==> config.mk <==
export PLATFORM = asap7
export DESIGN_NAME = bm_dag2_log_drv
export DESIGN_NICKNAME = d
export VERILOG_FILES = /design/src/rtl/bm_dag2_log_drv.sv
export SDC_FILE = /design/constraint.sdc
export NUM_CORES = 1
export LEC_CHECK = 0
export ABC_AREA = 1
export CORE_MARGIN = 3
export CORE_UTILIZATION = 55
export CORNER = BC
export CTS_BUF_LIST = BUFx4_ASAP7_75t_R
export DETAILED_ROUTE_END_ITERATION = 10
export DONT_BUFFER_PORTS = 1
export GPL_TIMING_DRIVEN = 0
export PLACE_DENSITY = 0.73
export SETUP_SLACK_MARGIN = 40.0
export SLEW_MARGIN = 15
export SYNTH_ARGS = -nofsm -noshare
export SYNTH_HDL_FRONTEND = slang
export SYNTH_SLANG_ARGS = --single-unit
==> constraint.sdc <==
# times in ps, capacitances in fF
create_clock -name clock -period 553 [get_ports clock]
set_input_delay 55.3 -clock clock [delete_from_list [all_inputs] [get_ports clock]]
set_output_delay 55.3 -clock clock [all_outputs]
set_load 2 [all_outputs]
==> src/rtl/bm_dag2_log_drv.sv <==
// -----------------------------------------------------------------------------
// bm_dag2_log_drv
//   Self-checking stimulus driver for a small two-output logic DUT.
//   A 16-bit Galois LFSR (mask 16'hB400) produces one vector per RUN cycle.
//   The driver predicts both DUT results, compares them at their fixed
//   latencies and counts mismatches.
//
//   FSM: IDLE -> RUN (num_vec cycles) -> DRAIN (2 cycles) -> DONE.
//   start is accepted only in IDLE or DONE.
//
// Ports
//   clock          in   rising-edge clock
//   reset_n        in   asynchronous active-low reset
//   start          in   one-cycle run request
//   num_vec[7:0]   in   vectors per run, sampled on accepted start
//   seed[15:0]     in   LFSR seed, sampled on accepted start (0 loads 1)
//   dut_out0       in   DUT wide result (BITS), checked 2 cycles after vector
//   dut_out1       in   DUT single-bit result, checked 1 cycle after vector
//   a_in, b_in     out  registered operands (BITS)
//   c_in, d_in     out  registered single-bit stimulus
//   busy           out  high in RUN and DRAIN
//   done           out  high in DONE
//   pass           out  done and no mismatches
//   err_cnt[7:0]   out  mismatch count, saturating at 255
//
// Optional feature (macro BM_DAG2_FIRST_ERR_EN):
//   first_err_vld  out  a mismatch has been seen in this run
//   first_err_idx  out  vector index k of the earliest mismatch
// -----------------------------------------------------------------------------
module bm_dag2_log_drv #(
  parameter int unsigned BITS = 2
) (
  input  logic            clock,
  input  logic            reset_n,
  input  logic            start,
  input  logic [7:0]      num_vec,
  input  logic [15:0]     seed,
  input  logic [BITS-1:0] dut_out0,
  input  logic            dut_out1,
  output logic [BITS-1:0] a_in,
  output logic [BITS-1:0] b_in,
  output logic            c_in,
  output logic            d_in,
  output logic            busy,
  output logic            done,
  output logic            pass,
  output logic [7:0]      err_cnt
`ifdef BM_DAG2_FIRST_ERR_EN
  ,
  output logic            first_err_vld,
  output logic [7:0]      first_err_idx
`endif
);

  typedef enum logic [1:0] {
    S_IDLE  = 2'd0,
    S_RUN   = 2'd1,
    S_DRAIN = 2'd2,
    S_DONE  = 2'd3
  } state_t;

  function automatic logic [15:0] lfsr_step(input logic [15:0] s);
    return (s >> 1) ^ (s[0] ? 16'hB400 : 16'h0000);
  endfunction

  // Control state
  state_t          state_q, state_d;
  logic [15:0]     lfsr_q, lfsr_d;
  logic [7:0]      cnt_q, cnt_d;
  logic [7:0]      nvec_q, nvec_d;
  logic            drain_q, drain_d;
  logic            accept;

  // Registered stimulus
  logic [BITS-1:0] a_q, a_d;
  logic [BITS-1:0] b_q, b_d;
  logic            c_q, c_d;
  logic            d_q, d_d;

  // Compare pipeline: stage 1 holds vector k during cycle k+1,
  // stage 2 holds the out0 prediction for vector k during cycle k+2.
  logic            p1_vld_q;
  logic            p1_first_q;
  logic [BITS-1:0] p1_a_q;
  logic [BITS-1:0] p1_b_q;
  logic            p1_cd_q;
  logic [BITS-1:0] hist_ab_q;
  logic            p2_vld_q;
  logic [BITS-1:0] p2_exp0_q;
  logic [BITS-1:0] exp0_now;
  logic            mis0;
  logic            mis1;

  logic [7:0]      err_q, err_d;
  logic [8:0]      err_sum;

  // ---------------------------------------------------------------------------
  // Next-state logic
  // ---------------------------------------------------------------------------
  always_comb begin
    state_d = state_q;
    lfsr_d  = lfsr_q;
    cnt_d   = cnt_q;
    nvec_d  = nvec_q;
    drain_d = drain_q;
    accept  = 1'b0;

    unique case (state_q)
      S_IDLE, S_DONE: begin
        if (start) begin
          accept = 1'b1;
          nvec_d = num_vec;
          cnt_d  = '0;
          if (num_vec == 8'd0) begin
            state_d = S_DONE;
          end else begin
            state_d = S_RUN;
            lfsr_d  = (seed == 16'h0000) ? 16'h0001 : seed;
          end
        end
      end
      S_RUN: begin
        lfsr_d = lfsr_step(lfsr_q);
        if (cnt_q == nvec_q - 8'd1) begin
          state_d = S_DRAIN;
          drain_d = 1'b0;
        end else begin
          cnt_d = cnt_q + 8'd1;
        end
      end
      S_DRAIN: begin
        drain_d = 1'b1;
        if (drain_q) begin
          state_d = S_DONE;
        end
      end
      default: state_d = S_IDLE;
    endcase
  end

  // Stimulus registers track the LFSR state that will be current next cycle,
  // so in RUN cycle k the outputs reflect LFSR state L_k.
  always_comb begin
    a_d = '0;
    b_d = '0;
    c_d = 1'b0;
    d_d = 1'b0;
    if (state_d == S_RUN) begin
      a_d = lfsr_d[BITS-1:0];
      b_d = lfsr_d[2*BITS-1:BITS];
      c_d = lfsr_d[2*BITS];
      d_d = lfsr_d[2*BITS+1];
    end
  end

  // ---------------------------------------------------------------------------
  // Checking
  // ---------------------------------------------------------------------------
  // hist_ab_q holds a[k-1]&b[k-1] while stage 1 holds vector k.
  always_comb begin
    exp0_now = (p1_a_q & p1_b_q) & (p1_a_q ^ hist_ab_q);
    mis1     = p1_vld_q & (dut_out1 != p1_cd_q);
    mis0     = p2_vld_q & (dut_out0 != p2_exp0_q);
    err_sum  = {1'b0, err_q} + {8'd0, mis0} + {8'd0, mis1};
    if (accept) begin
      err_d = '0;
    end else if (err_sum[8]) begin
      err_d = '1;
    end else begin
      err_d = err_sum[7:0];
    end
  end

  // ---------------------------------------------------------------------------
  // Registers
  // ---------------------------------------------------------------------------
  always_ff @(posedge clock or negedge reset_n) begin
    if (!reset_n) begin
      state_q    <= S_IDLE;
      lfsr_q     <= 16'h0001;
      cnt_q      <= '0;
      nvec_q     <= '0;
      drain_q    <= 1'b0;
      a_q        <= '0;
      b_q        <= '0;
      c_q        <= 1'b0;
      d_q        <= 1'b0;
      err_q      <= '0;
      p1_vld_q   <= 1'b0;
      p1_first_q <= 1'b0;
      p1_a_q     <= '0;
      p1_b_q     <= '0;
      p1_cd_q    <= 1'b0;
      hist_ab_q  <= '0;
      p2_vld_q   <= 1'b0;
      p2_exp0_q  <= '0;
    end else begin
      state_q    <= state_d;
      lfsr_q     <= lfsr_d;
      cnt_q      <= cnt_d;
      nvec_q     <= nvec_d;
      drain_q    <= drain_d;
      a_q        <= a_d;
      b_q        <= b_d;
      c_q        <= c_d;
      d_q        <= d_d;
      err_q      <= err_d;
      p1_vld_q   <= (state_q == S_RUN);
      p1_first_q <= (cnt_q == 8'd0);
      p1_a_q     <= a_q;
      p1_b_q     <= b_q;
      p1_cd_q    <= c_q & d_q;
      if (p1_vld_q) begin
        hist_ab_q <= p1_a_q & p1_b_q;
      end
      // Vector 0 has no predecessor, so its out0 is never checked.
      p2_vld_q   <= p1_vld_q & ~p1_first_q;
      p2_exp0_q  <= exp0_now;
    end
  end

`ifdef BM_DAG2_FIRST_ERR_EN
  logic [7:0] p1_idx_q;
  logic [7:0] p2_idx_q;
  logic       fe_vld_q;
  logic [7:0] fe_idx_q;

  // A same-cycle tie between the two checks records the out1 index.
  always_ff @(posedge clock or negedge reset_n) begin
    if (!reset_n) begin
      p1_idx_q <= '0;
      p2_idx_q <= '0;
      fe_vld_q <= 1'b0;
      fe_idx_q <= '0;
    end else begin
      p1_idx_q <= cnt_q;
      p2_idx_q <= p1_idx_q;
      if (accept) begin
        fe_vld_q <= 1'b0;
        fe_idx_q <= '0;
      end else if (!fe_vld_q) begin
        if (mis1) begin
          fe_vld_q <= 1'b1;
          fe_idx_q <= p1_idx_q;
        end else if (mis0) begin
          fe_vld_q <= 1'b1;
          fe_idx_q <= p2_idx_q;
        end
      end
    end
  end

  assign first_err_vld = fe_vld_q;
  assign first_err_idx = fe_idx_q;
`endif

  // ---------------------------------------------------------------------------
  // Outputs
  // ---------------------------------------------------------------------------
  assign a_in    = a_q;
  assign b_in    = b_q;
  assign c_in    = c_q;
  assign d_in    = d_q;
  assign busy    = (state_q == S_RUN) || (state_q == S_DRAIN);
  assign done    = (state_q == S_DONE);
  assign pass    = (state_q == S_DONE) && (err_q == 8'd0);
  assign err_cnt = err_q;

endmodule

==> summary.md, run 1 <==
| Metric | Value |
|---|---|
| # DRC | `0` |
| Yosys top cell area share | `45.68%` |
| Wire per inst | `1.816 um` |
| TritonCTS clock tree | `built` |
| Die X-Extent | `15.59 um` |
| Core box area | `approximately 88 um2` |
| Syn_area_per_cell | `0.1426 um2` |
| Top Ports | `between 40 and 50` |
| Longest Clk Path Bufs | `2` |
| Pint | `between 0.4 and 0.5 mW` |
| Setup Buffers After CTS | `0` |
| Cts hold-fix bufs | `1` |
| Mapped Cells | `roughly 360` |
| Clock Latency Late Sink | `roughly 46 ps` |
| Global Route Usage Sum | `4.587%` |
| Hpwl dp | `~700 um` |
| Hold WC Path Type | `in2reg` |
| Final Skew | `around 3.4 ps` |
| GPL Wtd Cong | `roughly 0.52` |
| Pwr dens | `between 15000 and 20000 nW/um2` |
| Die H | `~16 um` |
| First-pass GRT wire length | `about 1500 um` |
| Synth top area cells | `DFFASRHQNx1, NOR2x1, INVx1` |
| Largest net degree at the start of global routing | `slightly above 60` |
| Fraction of layout cells with a size suffix above 1 | `19.21%` |
| Drt pass-1 iters | `3` |
| Max Cap Viol | `0` |
| Worst vdd ir | `about 3.5 mV` |
| Switching share of power | `between 40 and 50%` |
| Synth area leader | `DFFASRHQNx1` |
| Clock root buffer | `BUFx4` |
| Max-slew headroom | `between 30% and 40%` |
| Multi-input logic area | `approximately 23 um2` |
| Worst EP required | `about 500 ps` |
| Clock Power Share | `13.3%` |
| Peak Freq | `slightly below 4 GHz` |
| Vias | `approximately 3200` |
| M2 WL | `339 um` |
| Most frequent CP cell | `INVx1` |
| Fin. max-slew vios | `0` |
| Site Rows | `34` |
| Post-layout util | `approximately two thirds` |
| Net Switching | `approximately 0.39 mW` |
| Post-Route WL | `around 910 um` |
| Worst setup EP type | `output port` |
| Synth unique cells | `30` |
| Final nets | `458` |
| M3 wire length | `412 um` |
| Final Cycle Share | `45.85%` |
| FF+latch count, synth | `between 60 and 70` |
| Post-CTS Resized | `0` |
| WL M4 | `75 um` |
| Crit start category | `flop` |
| RSZ-0062 raised after global routing | `no` |
| WS Path Type | `reg2out` |
| Crit-path leading delay family | `buffers and inverters` |
| H-tree depth | `3` |
| Total Die Area | `about 240 um2` |
| Flop pwr share | `about a third` |
| Synth warn | `1` |
| Fin. Hold Viols | `0` |
| Fillers | `around 490` |
| Status | `finished clean` |
| Fin crit period | `approximately 250 ps` |
| Worst Tran Pin Value | `between 200 and 250 ps` |
| Slowest stage cell, crit path | `DFFASRHQNx1` |
| Port Buffer Count | `0` |
| Register area share after synthesis | `a little under half` |
| Vias in the first global route | `roughly 2900` |
| Initial drt markers | `between 60 and 70` |
| Initial core utilization | `slightly below 60%` |
| Comb pwr share | `53.8%` |
| Min Hold Slack | `approximately 9.9 ps` |
| Post-DRT Antenna Nets | `0` |
| Antenna fix cells | `0` |
| Clock transition at path regs | `approximately 16 ps` |
| CTS buffer count | `9` |
| Crit-path cells | `INVx1 > NAND2x2 > AND2x2 > BUFx2 > INVx1` |
| Setup violators final | `0` |
| Via-to-Cell Ratio | `around 6.3` |
| Area grow syn2layout | `12.24%` |
| TNS Setup | `0 ps` |
| WP data arrival | `between 150 and 200 ps` |
| CP bufs+invs | `3` |
| Worst stage delay on the critical path | `~46 ps` |
| CTS Sinks | `about 60` |
| Leak pwr | `about 26 nW` |
| Max FO, Critical Path | `10` |
| GR Overflow Total | `0` |
| FF+latch area | `roughly 23 um2` |
| Post-synthesis instance area | `50.62 um2` |
## area by class of cell
cell class,instances,share of cell area (%)
sequential,61,40.70
multi-input combinational,207,40.52
inverter,73,5.645
tie,61,4.696
tap,68,3.490
clock buffer,12,2.156
buffer,13,2.156
clock inverter,4,0.5132
timing repair buffer,1,0.1283
## flip-flops by register name (all words and copies together), names as in the netlist, 2 cells and up
name / flops
cnt_q: 8
p1_a_q: 2
a_in: 2
b_in: 2
lfsr_q: 16
p2_exp0_q: 2
state_q: 2
hist_ab_q: 2
nvec_q: 8
p1_b_q: 2
err_cnt: 8
## synth_stat cells
library cell / count
AND2x2: 9
AND3x1: 12
AND4x1: 1
AND5x1: 3
AO21x1: 13
AO221x1: 10
AOI211x1: 1
AOI21x1: 16
BUFx2: 6
BUFx3: 4
BUFx6f: 3
DFFASRHQNx1: 61
FAx1: 1
INVx1: 72
INVx2: 1
NAND2x1: 26
NAND2x2: 2
NAND3x1: 4
NAND3x2: 1
NOR2x1: 37
NOR2x2: 4
NOR3x1: 7
OA211x2: 1
OA21x2: 13
OAI21x1: 17
OR2x2: 3
OR4x1: 7
TIEHIx1: 1
XNOR2x2: 2
XOR2x2: 17
## routing by layer
layer	global-route usage (%)	part of all wire, %
M5	2.610	8.8
M7	0	0
M6	0	0
M3	8.443	45
M4	1.900	8.3
M2	9.649	37
## through the flow
| step | power (mW) | cells | instance area, um2 | setup WS [ps] |
|---|---|---|---|---|
| finish | 0.8782 | 500 | 56.82 | 299.5 |
| detailed placement | 0.7626 | 483 | 55.23 | 303.0 |
| CTS | 0.8821 | 500 | 56.82 | 298.2 |
| floorplan | 0.7182 | 415 | 53.25 | 315.0 |
| global route | 0.9130 | 500 | 56.82 | 290.8 |
| global placement | 0.7564 | 483 | 55.23 | 305.5 |
## layout by cell type (no fill, tap or decap), drive strengths merged, types with 9 or more instances in the layout
master,netlist,routed
AND2,9,9
AND3,12,12
AO21,13,13
AO221,10,10
AOI21,16,16
BUF,13,26
DFFASRHQN,61,61
INV,73,77
NAND2,28,28
NOR2,41,41
OA21,13,13
OAI21,17,17
TIEHI,1,61
XOR2,17,17
## worst paths after layout
check                                start    endpoint  slack (ps)  cells past startpoint
worst max-delay path            state_q[0]        busy         299                      5
worst min-delay path            num_vec[7]   nvec_q[7]          10                      1
worst max register to register    p1_vld_q  err_cnt[0]         303                     10
worst min register to register        d_in     p1_cd_q          35                      1
max in group asynchronous          reset_n   lfsr_q[0]         432                      1
min in group asynchronous          reset_n     b_in[0]          46                      1
## power by group through the flow
stage / Sequential [mW] / Combinational (mW) / Clock [mW]
after floorplan: 0.287 / 0.431 / 0
after global placement: 0.291 / 0.465 / 0
after detailed placement: 0.292 / 0.471 / 0
after CTS: 0.289 / 0.476 / 0.118
after global routing: 0.292 / 0.497 / 0.123
final: 0.288 / 0.473 / 0.117
## kinds of logic after synthesis
family | count (synthesis) | share of synthesized area [%]
DFF | 61 | 45.68
xor gates and xnor gates | 19 | 6.020
other | 1 | 0.08641
and+or+nand+nor | 116 | 23.13
buffers and inverters | 86 | 8.756
adders and majority gates | 1 | 0.4032
AOI/OAI and AO/OA | 71 | 15.93
Power figures use the tool's default switching activity.
==> run 2, diff against run 1 <==
Clock period 553 ps to 260 ps, I/O delays scaled along.
==> summary.md, run 2 (synthesized netlist as in run 1, its figures left out) <==
| Metric | Value |
|---|---|
| Status | `finished clean` |
| TritonCTS clock tree | `built` |
| Total Die Area | `around 240 um2` |
| R2r setup slk | `26 ps` |
| Fin. Hold Viols | `0` |
| Largest register FFs | `16` |
| Drt pass-1 iters | `4` |
| M3 wire length | `465 um` |
| Fraction of layout cells with a size suffix above 1 | `between 30% and 40%` |
| Longest Clk Path Bufs | `2` |
| Final nets | `~520` |
| Post-Route WL | `between 900 and 1000 um` |
| Multi-input logic area | `approximately 23 um2` |
| Hold WC Path Type | `in2reg` |
| Worst Tran Pin Value | `a little over 200 ps` |
| Max FO, Critical Path | `7` |
| Via-to-Cell Ratio | `between 6 and 7` |
| GR Overflow Total | `0` |
| Largest Register | `lfsr_q` |
| Crit start category | `flop` |
| Fin. max-slew vios | `0` |
| Worst vdd ir | `just under 9 mV` |
| CTS Sinks | `61` |
| Largest net degree at the start of global routing | `62` |
| Top Ports | `47` |
| Pwr dens | `32130 nW/um2` |
| Net Switching | `between 0.8 and 0.9 mW` |
| FF+latch area | `around 23 um2` |
| Hpwl dp | `between 700 and 800 um` |
| Wire per inst | `between 1.5 and 2 um` |
| Setup ws final | `between 20 and 30 ps` |
| Worst EP required | `~290 ps` |
| CTS buffer count | `9` |
| Initial drt markers | `53` |
| Commonest non-fill, non-tap cell in the layout | `INVx1` |
| Max-slew headroom | `a little under two fifths` |
| WP data arrival | `266 ps` |
| Min Hold Slack | `approximately 1.3 ps` |
| Max Cap Viol | `0` |
| H-tree depth | `3` |
| Clock Power Share | `between 10% and 20%` |
| Global Route Usage Sum | `between 4 and 5%` |
| # DRC | `0` |
| Antenna fix cells | `0` |
| Peak Freq | `~4.3 GHz` |
| Worst stage delay on the critical path | `about 55 ps` |
| GPL Wtd Cong | `0.5235` |
| Switching share of power | `between 40% and 50%` |
| TNS Setup | `0 ps` |
| Leak pwr | `29.49 nW` |
| Commonest non-fill, non-tap cells in the layout | `INVx1, DFFASRHQNx1, TIEHIx1, BUFx2, NOR2x1` |
| Comb pwr share | `a little under three fifths` |
| Die H | `~16 um` |
| Clock root buffer | `BUFx4` |
| Final Skew | `slightly above 3 ps` |
| Vias | `between 3000 and 4000` |
| Slowest stage cell, crit path | `DFFASRHQNx1` |
| Final Cycle Share | `between 80% and 90%` |
| Most frequent CP cell | `AOI21x1` |
| RSZ-0062 raised after global routing | `yes` |
| WS Path Type | `reg2reg` |
| Flop pwr share | `a little under a third` |
| Core box area | `between 80 and 90 um2` |
| Vias in the first global route | `between 3000 and 4000` |
| Clock Latency Late Sink | `around 46 ps` |
| Area grow syn2layout | `22.35%` |
| WL M4 | `89 um` |
| DP Worst Slack | `around 20 ps` |
| M2 WL | `340 um` |
| Port Buffer Count | `0` |
| Crit-path cells | `NAND3x2 > NOR2x2 > INVx2 > NAND2x1 > XOR2x2 > NOR2x1 > AOI21x1 > BUFx6f > BUFx6f > AOI21x1 > AOI21x1` |
| Fin crit period | `approximately 230 ps` |
| Pint | `1.120 mW` |
| Post-DRT Antenna Nets | `0` |
| Site Rows | `34` |
| Initial core utilization | `57.69%` |
| Worst setup EP type | `flop` |
| Clock transition at path regs | `~18 ps` |
| First-pass GRT wire length | `1549 um` |
| Fillers | `~470` |
| Die X-Extent | `15.59 um` |
| Setup violators final | `0` |
[run 2: cell count changes in the layout (fill, tap and decap cells not counted), sizes merged]
cell,before,now
BUF,26,84
INV,77,80
[run 2: critical path, delay by kind of cell (launching register included)]
kind | cells | cell delay [ps]
AO/OA/AOI/OAI | 3 | 34
XOR/XNOR | 1 | 24
buffers and inverters | 3 | 40
flip-flops | 1 | 55
AND/OR/NAND/NOR | 4 | 63
[run 2: routing by layer]
layer  global-route usage, %  part of all wire (%)  vias to the layer above
M7                         0                     0                        -
M6                         0                     0                        0
M5                     2.626                   8.8                        0
M4                     1.549                   9.1                       52
M3                     9.500                    47                      189
M2                     10.02                    35                     1872
M1                         -                     -                     1325
[run 2: cell type report]
cell class	instances	share of cell area [%]
Tap cell	68	3.202
Sequential cell	61	37.34
Buffer	13	2.001
Tie cell	61	4.308
Inverter	73	5.226
Clock buffer	9	1.483
Multi-Input combinational cell	207	37.48
Timing Repair Buffer	62	8.004
Clock inverter	7	0.9652
[run 2: stage by stage]
step	util [%]	instance area (um2)	cells	total power, mW
final	70.59	61.94	561	1.990
after global routing	70.59	61.94	561	2.068
after CTS	69.47	60.96	551	1.970
after detailed placement	63.01	55.29	483	1.622
after global placement	63.01	55.29	483	1.610
after floorplan	-	53.30	415	1.529
[run 2: what timing repair did]
action                                  in CTS  in global routing
endpoints found under the setup margin      39                 39
setup buffers                               15                  7
hold buffers                                37                  3
pin swaps                                    5                  6
resized for setup                            2                  4
endpoints found under the hold margin       86                  3
[run 2: power groups by stage]
stage	clock network (mW)	logic (mW)	registers, mW
floorplan	0	0.918	0.610
global placement	0	0.990	0.620
detailed placement	0	0.999	0.623
CTS	0.250	1.11	0.612
global route	0.262	1.19	0.619
finish	0.247	1.13	0.612
[run 2: final timing paths]
| kind | from | to | cells past startpoint |
|---|---|---|---|
| max | nvec_q[2] | cnt_q[4] | 11 |
| min | seed[4] | lfsr_q[4] | 3 |
| max reg2reg | nvec_q[2] | cnt_q[4] | 11 |
| min reg2reg | d_in | p1_cd_q | 1 |
| max in group asynchronous | reset_n | lfsr_q[0] | 1 |
| min in group asynchronous | reset_n | hist_ab_q[0] | 1 |
==> run 3, diff against run 2 <==
Settings changed: BUFFER_PORTS_ARGS from default to -buffer_cell BUFx2_ASAP7_75t_R, DONT_BUFFER_PORTS 1 to default, GPL_TIMING_DRIVEN 0 to default, PLACE_DENSITY 0.73 to 0.77.
==> summary.md, run 3 (synthesized netlist as in run 1, its figures left out) <==
| Metric | Value |
|---|---|
| WP data arrival | `between 200 and 300 ps` |
| # DRC | `0` |
| WS Path Type | `reg2reg` |
| RR Startpoint | `nvec_q[1]` |
| CTS Sinks | `61` |
| Cell area after layout | `approximately 63 um2` |
| M2 GRT Util | `between 10 and 15%` |
| Global Route Usage Sum | `4.856%` |
| CTS buffer count | `9` |
| Final Skew | `3.495 ps` |
| Clock Latency Late Sink | `approximately 46 ps` |
| Largest register FFs | `16` |
| Die H | `15.59 um` |
| Drt pass-1 iters | `4` |
| Crit-path cells | `BUFx3 > XOR2x2 > NOR2x1 > NOR2x1 > AOI21x1 > NAND2x1 > NOR2x1 > AOI21x1 > BUFx3 > AOI21x1 > AOI21x1` |
| Post-Route WL | `around 960 um` |
| Hold WC Path Type | `in2reg` |
| H-tree depth | `3` |
| Hpwl dp | `around 760 um` |
| Worst Tran Pin Value | `104.6 ps` |
| WP depth | `11` |
| Port Buffer Count | `46` |
| TNS Setup | `0 ps` |
| Leak pwr | `approximately 30 nW` |
| Commonest non-fill, non-tap cells in the layout | `INVx1, DFFASRHQNx1, TIEHIx1, BUFx2, NOR2x1` |
| Largest net degree at the start of global routing | `33` |
| Most frequent CP cell | `AOI21x1` |
| Total Die Area | `between 200 and 250 um2` |
| Area grow syn2layout | `24.42%` |
| Hold_sp | `num_vec[4]` |
| DP Worst Slack | `~26 ps` |
| Post-DRT Antenna Nets | `0` |
| Fin. max-slew vios | `0` |
| GR Overflow Total | `0` |
| Fillers | `between 400 and 500` |
| Setup violators final | `0` |
| GR Layer Usage M3 | `about 9.7%` |
| Final Cycle Share | `between 90% and 100%` |
| Peak Freq | `roughly 4.3 GHz` |
| Crit-path leading delay family | `flip-flops` |
| Grt M4 use | `around 1.4%` |
| Vias in the first global route | `about 3300` |
| GPL Wtd Cong | `about 0.52` |
| Wire per inst | `1.679 um` |
| Tot Pwr | `1.982 mW` |
| CP bufs+invs | `2` |
| Worst setup startpoint | `nvec_q[1]` |
| Post-layout util | `71.78%` |
| Clock root buffer | `BUFx4` |
| Worst vdd ir | `between 8 and 9 mV` |
| Largest Register | `lfsr_q` |
| Placed Area | `58.38 um2` |
| Non-filler cells, final | `roughly 570` |
| Via-to-Cell Ratio | `6.057` |
| Worst stage delay on the critical path | `between 50 and 60 ps` |
| Inst Count DP | `about 530` |
| Setup ws final | `25.30 ps` |
| Multi-input logic area | `~24 um2` |
| Fraction of layout cells with a size suffix above 1 | `32.21%` |
| Core box area | `a little under 90 um2` |
| Max-slew headroom | `67.30%` |
| Final nets | `roughly 530` |
| First-pass GRT wire length | `roughly 1500 um` |
| Status | `finished clean` |
| Busiest grt layer | `M2` |
| Worst setup EP type | `flop` |
| Clock transition at path regs | `17 ps` |
| Max FO, Critical Path | `5` |
| Worst hold stages | `3` |
| Crit start category | `flop` |
| Worst EP required | `approximately 290 ps` |
| Antenna fix cells | `0` |
| Top Ports | `47` |
| FF+latch area | `~23 um2` |
| Max Cap Viol | `0` |
| Die X-Extent | `approximately 16 um` |
| Pwr dens | `roughly 31000 nW/um2` |
| Commonest non-fill, non-tap cell in the layout | `INVx1` |
| Fin. Hold Viols | `0` |
| R2R cell count | `11` |
| Initial core utilization | `57.69%` |
| Fin crit period | `~230 ps` |
| Longest Clk Path Bufs | `2` |
| Initial drt markers | `74` |
| Slowest stage cell, crit path | `DFFASRHQNx1` |
| Site Rows | `34` |
| RSZ-0062 raised after global routing | `yes` |
| Min Hold Slack | `just over 3 ps` |
| Vias | `about 3500` |
| TritonCTS clock tree | `built` |
## run 3: per-layer routing
| layer | vias up | share of wire (%) | wire, um |
|---|---|---|---|
| M7 | - | 0 | 0 |
| M6 | 0 | 0 | 0 |
| M5 | 0 | 7.0 | 67 |
| M4 | 45 | 8.1 | 78 |
| M3 | 190 | 50 | 479 |
| M2 | 1890 | 35 | 339 |
| M1 | 1352 | - | - |
## run 3: cell type report
type	count	area share [%]
clock inverter	6	0.7639
timing repair buffer	87	10.88
sequential	61	36.71
tap	68	3.148
clock buffer	10	1.620
tie	61	4.236
multi-input combinational	208	37.48
inverter	73	5.162
## run 3: worst reg2reg max path: cells and delay by family (launching register included)
family / cells / stage delay, ps
DFF: 1 / 52
xor gates and xnor gates: 1 / 27
and+or+nand+nor: 4 / 39
AOI/OAI and AO/OA: 4 / 51
buffers and inverters: 2 / 50
## run 3: final timing paths
kind,to,slack [ps]
worst max-delay path,cnt_q[3],25
min in group asynchronous,err_cnt[6],4
worst min register to register,p1_b_q[0],33
worst min-delay path,nvec_q[4],3
worst max register to register,cnt_q[3],25
max in group asynchronous,cnt_q[1],186
## run 3: timing repair
item,CTS,global route
setup endpoints to repair,40,42
endpoints found under the hold margin,35,0
pin swaps,13,15
setup buffers,9,6
hold buffers,15,0
gates cloned,1,0
resized for setup,5,6
## run 3: report_power, final
part / internal [mW] / switching, mW
Combinational: 0.510 / 0.608
Sequential: 0.502 / 0.120
Clock: 0.104 / 0.138
Total: 1.12 / 0.866
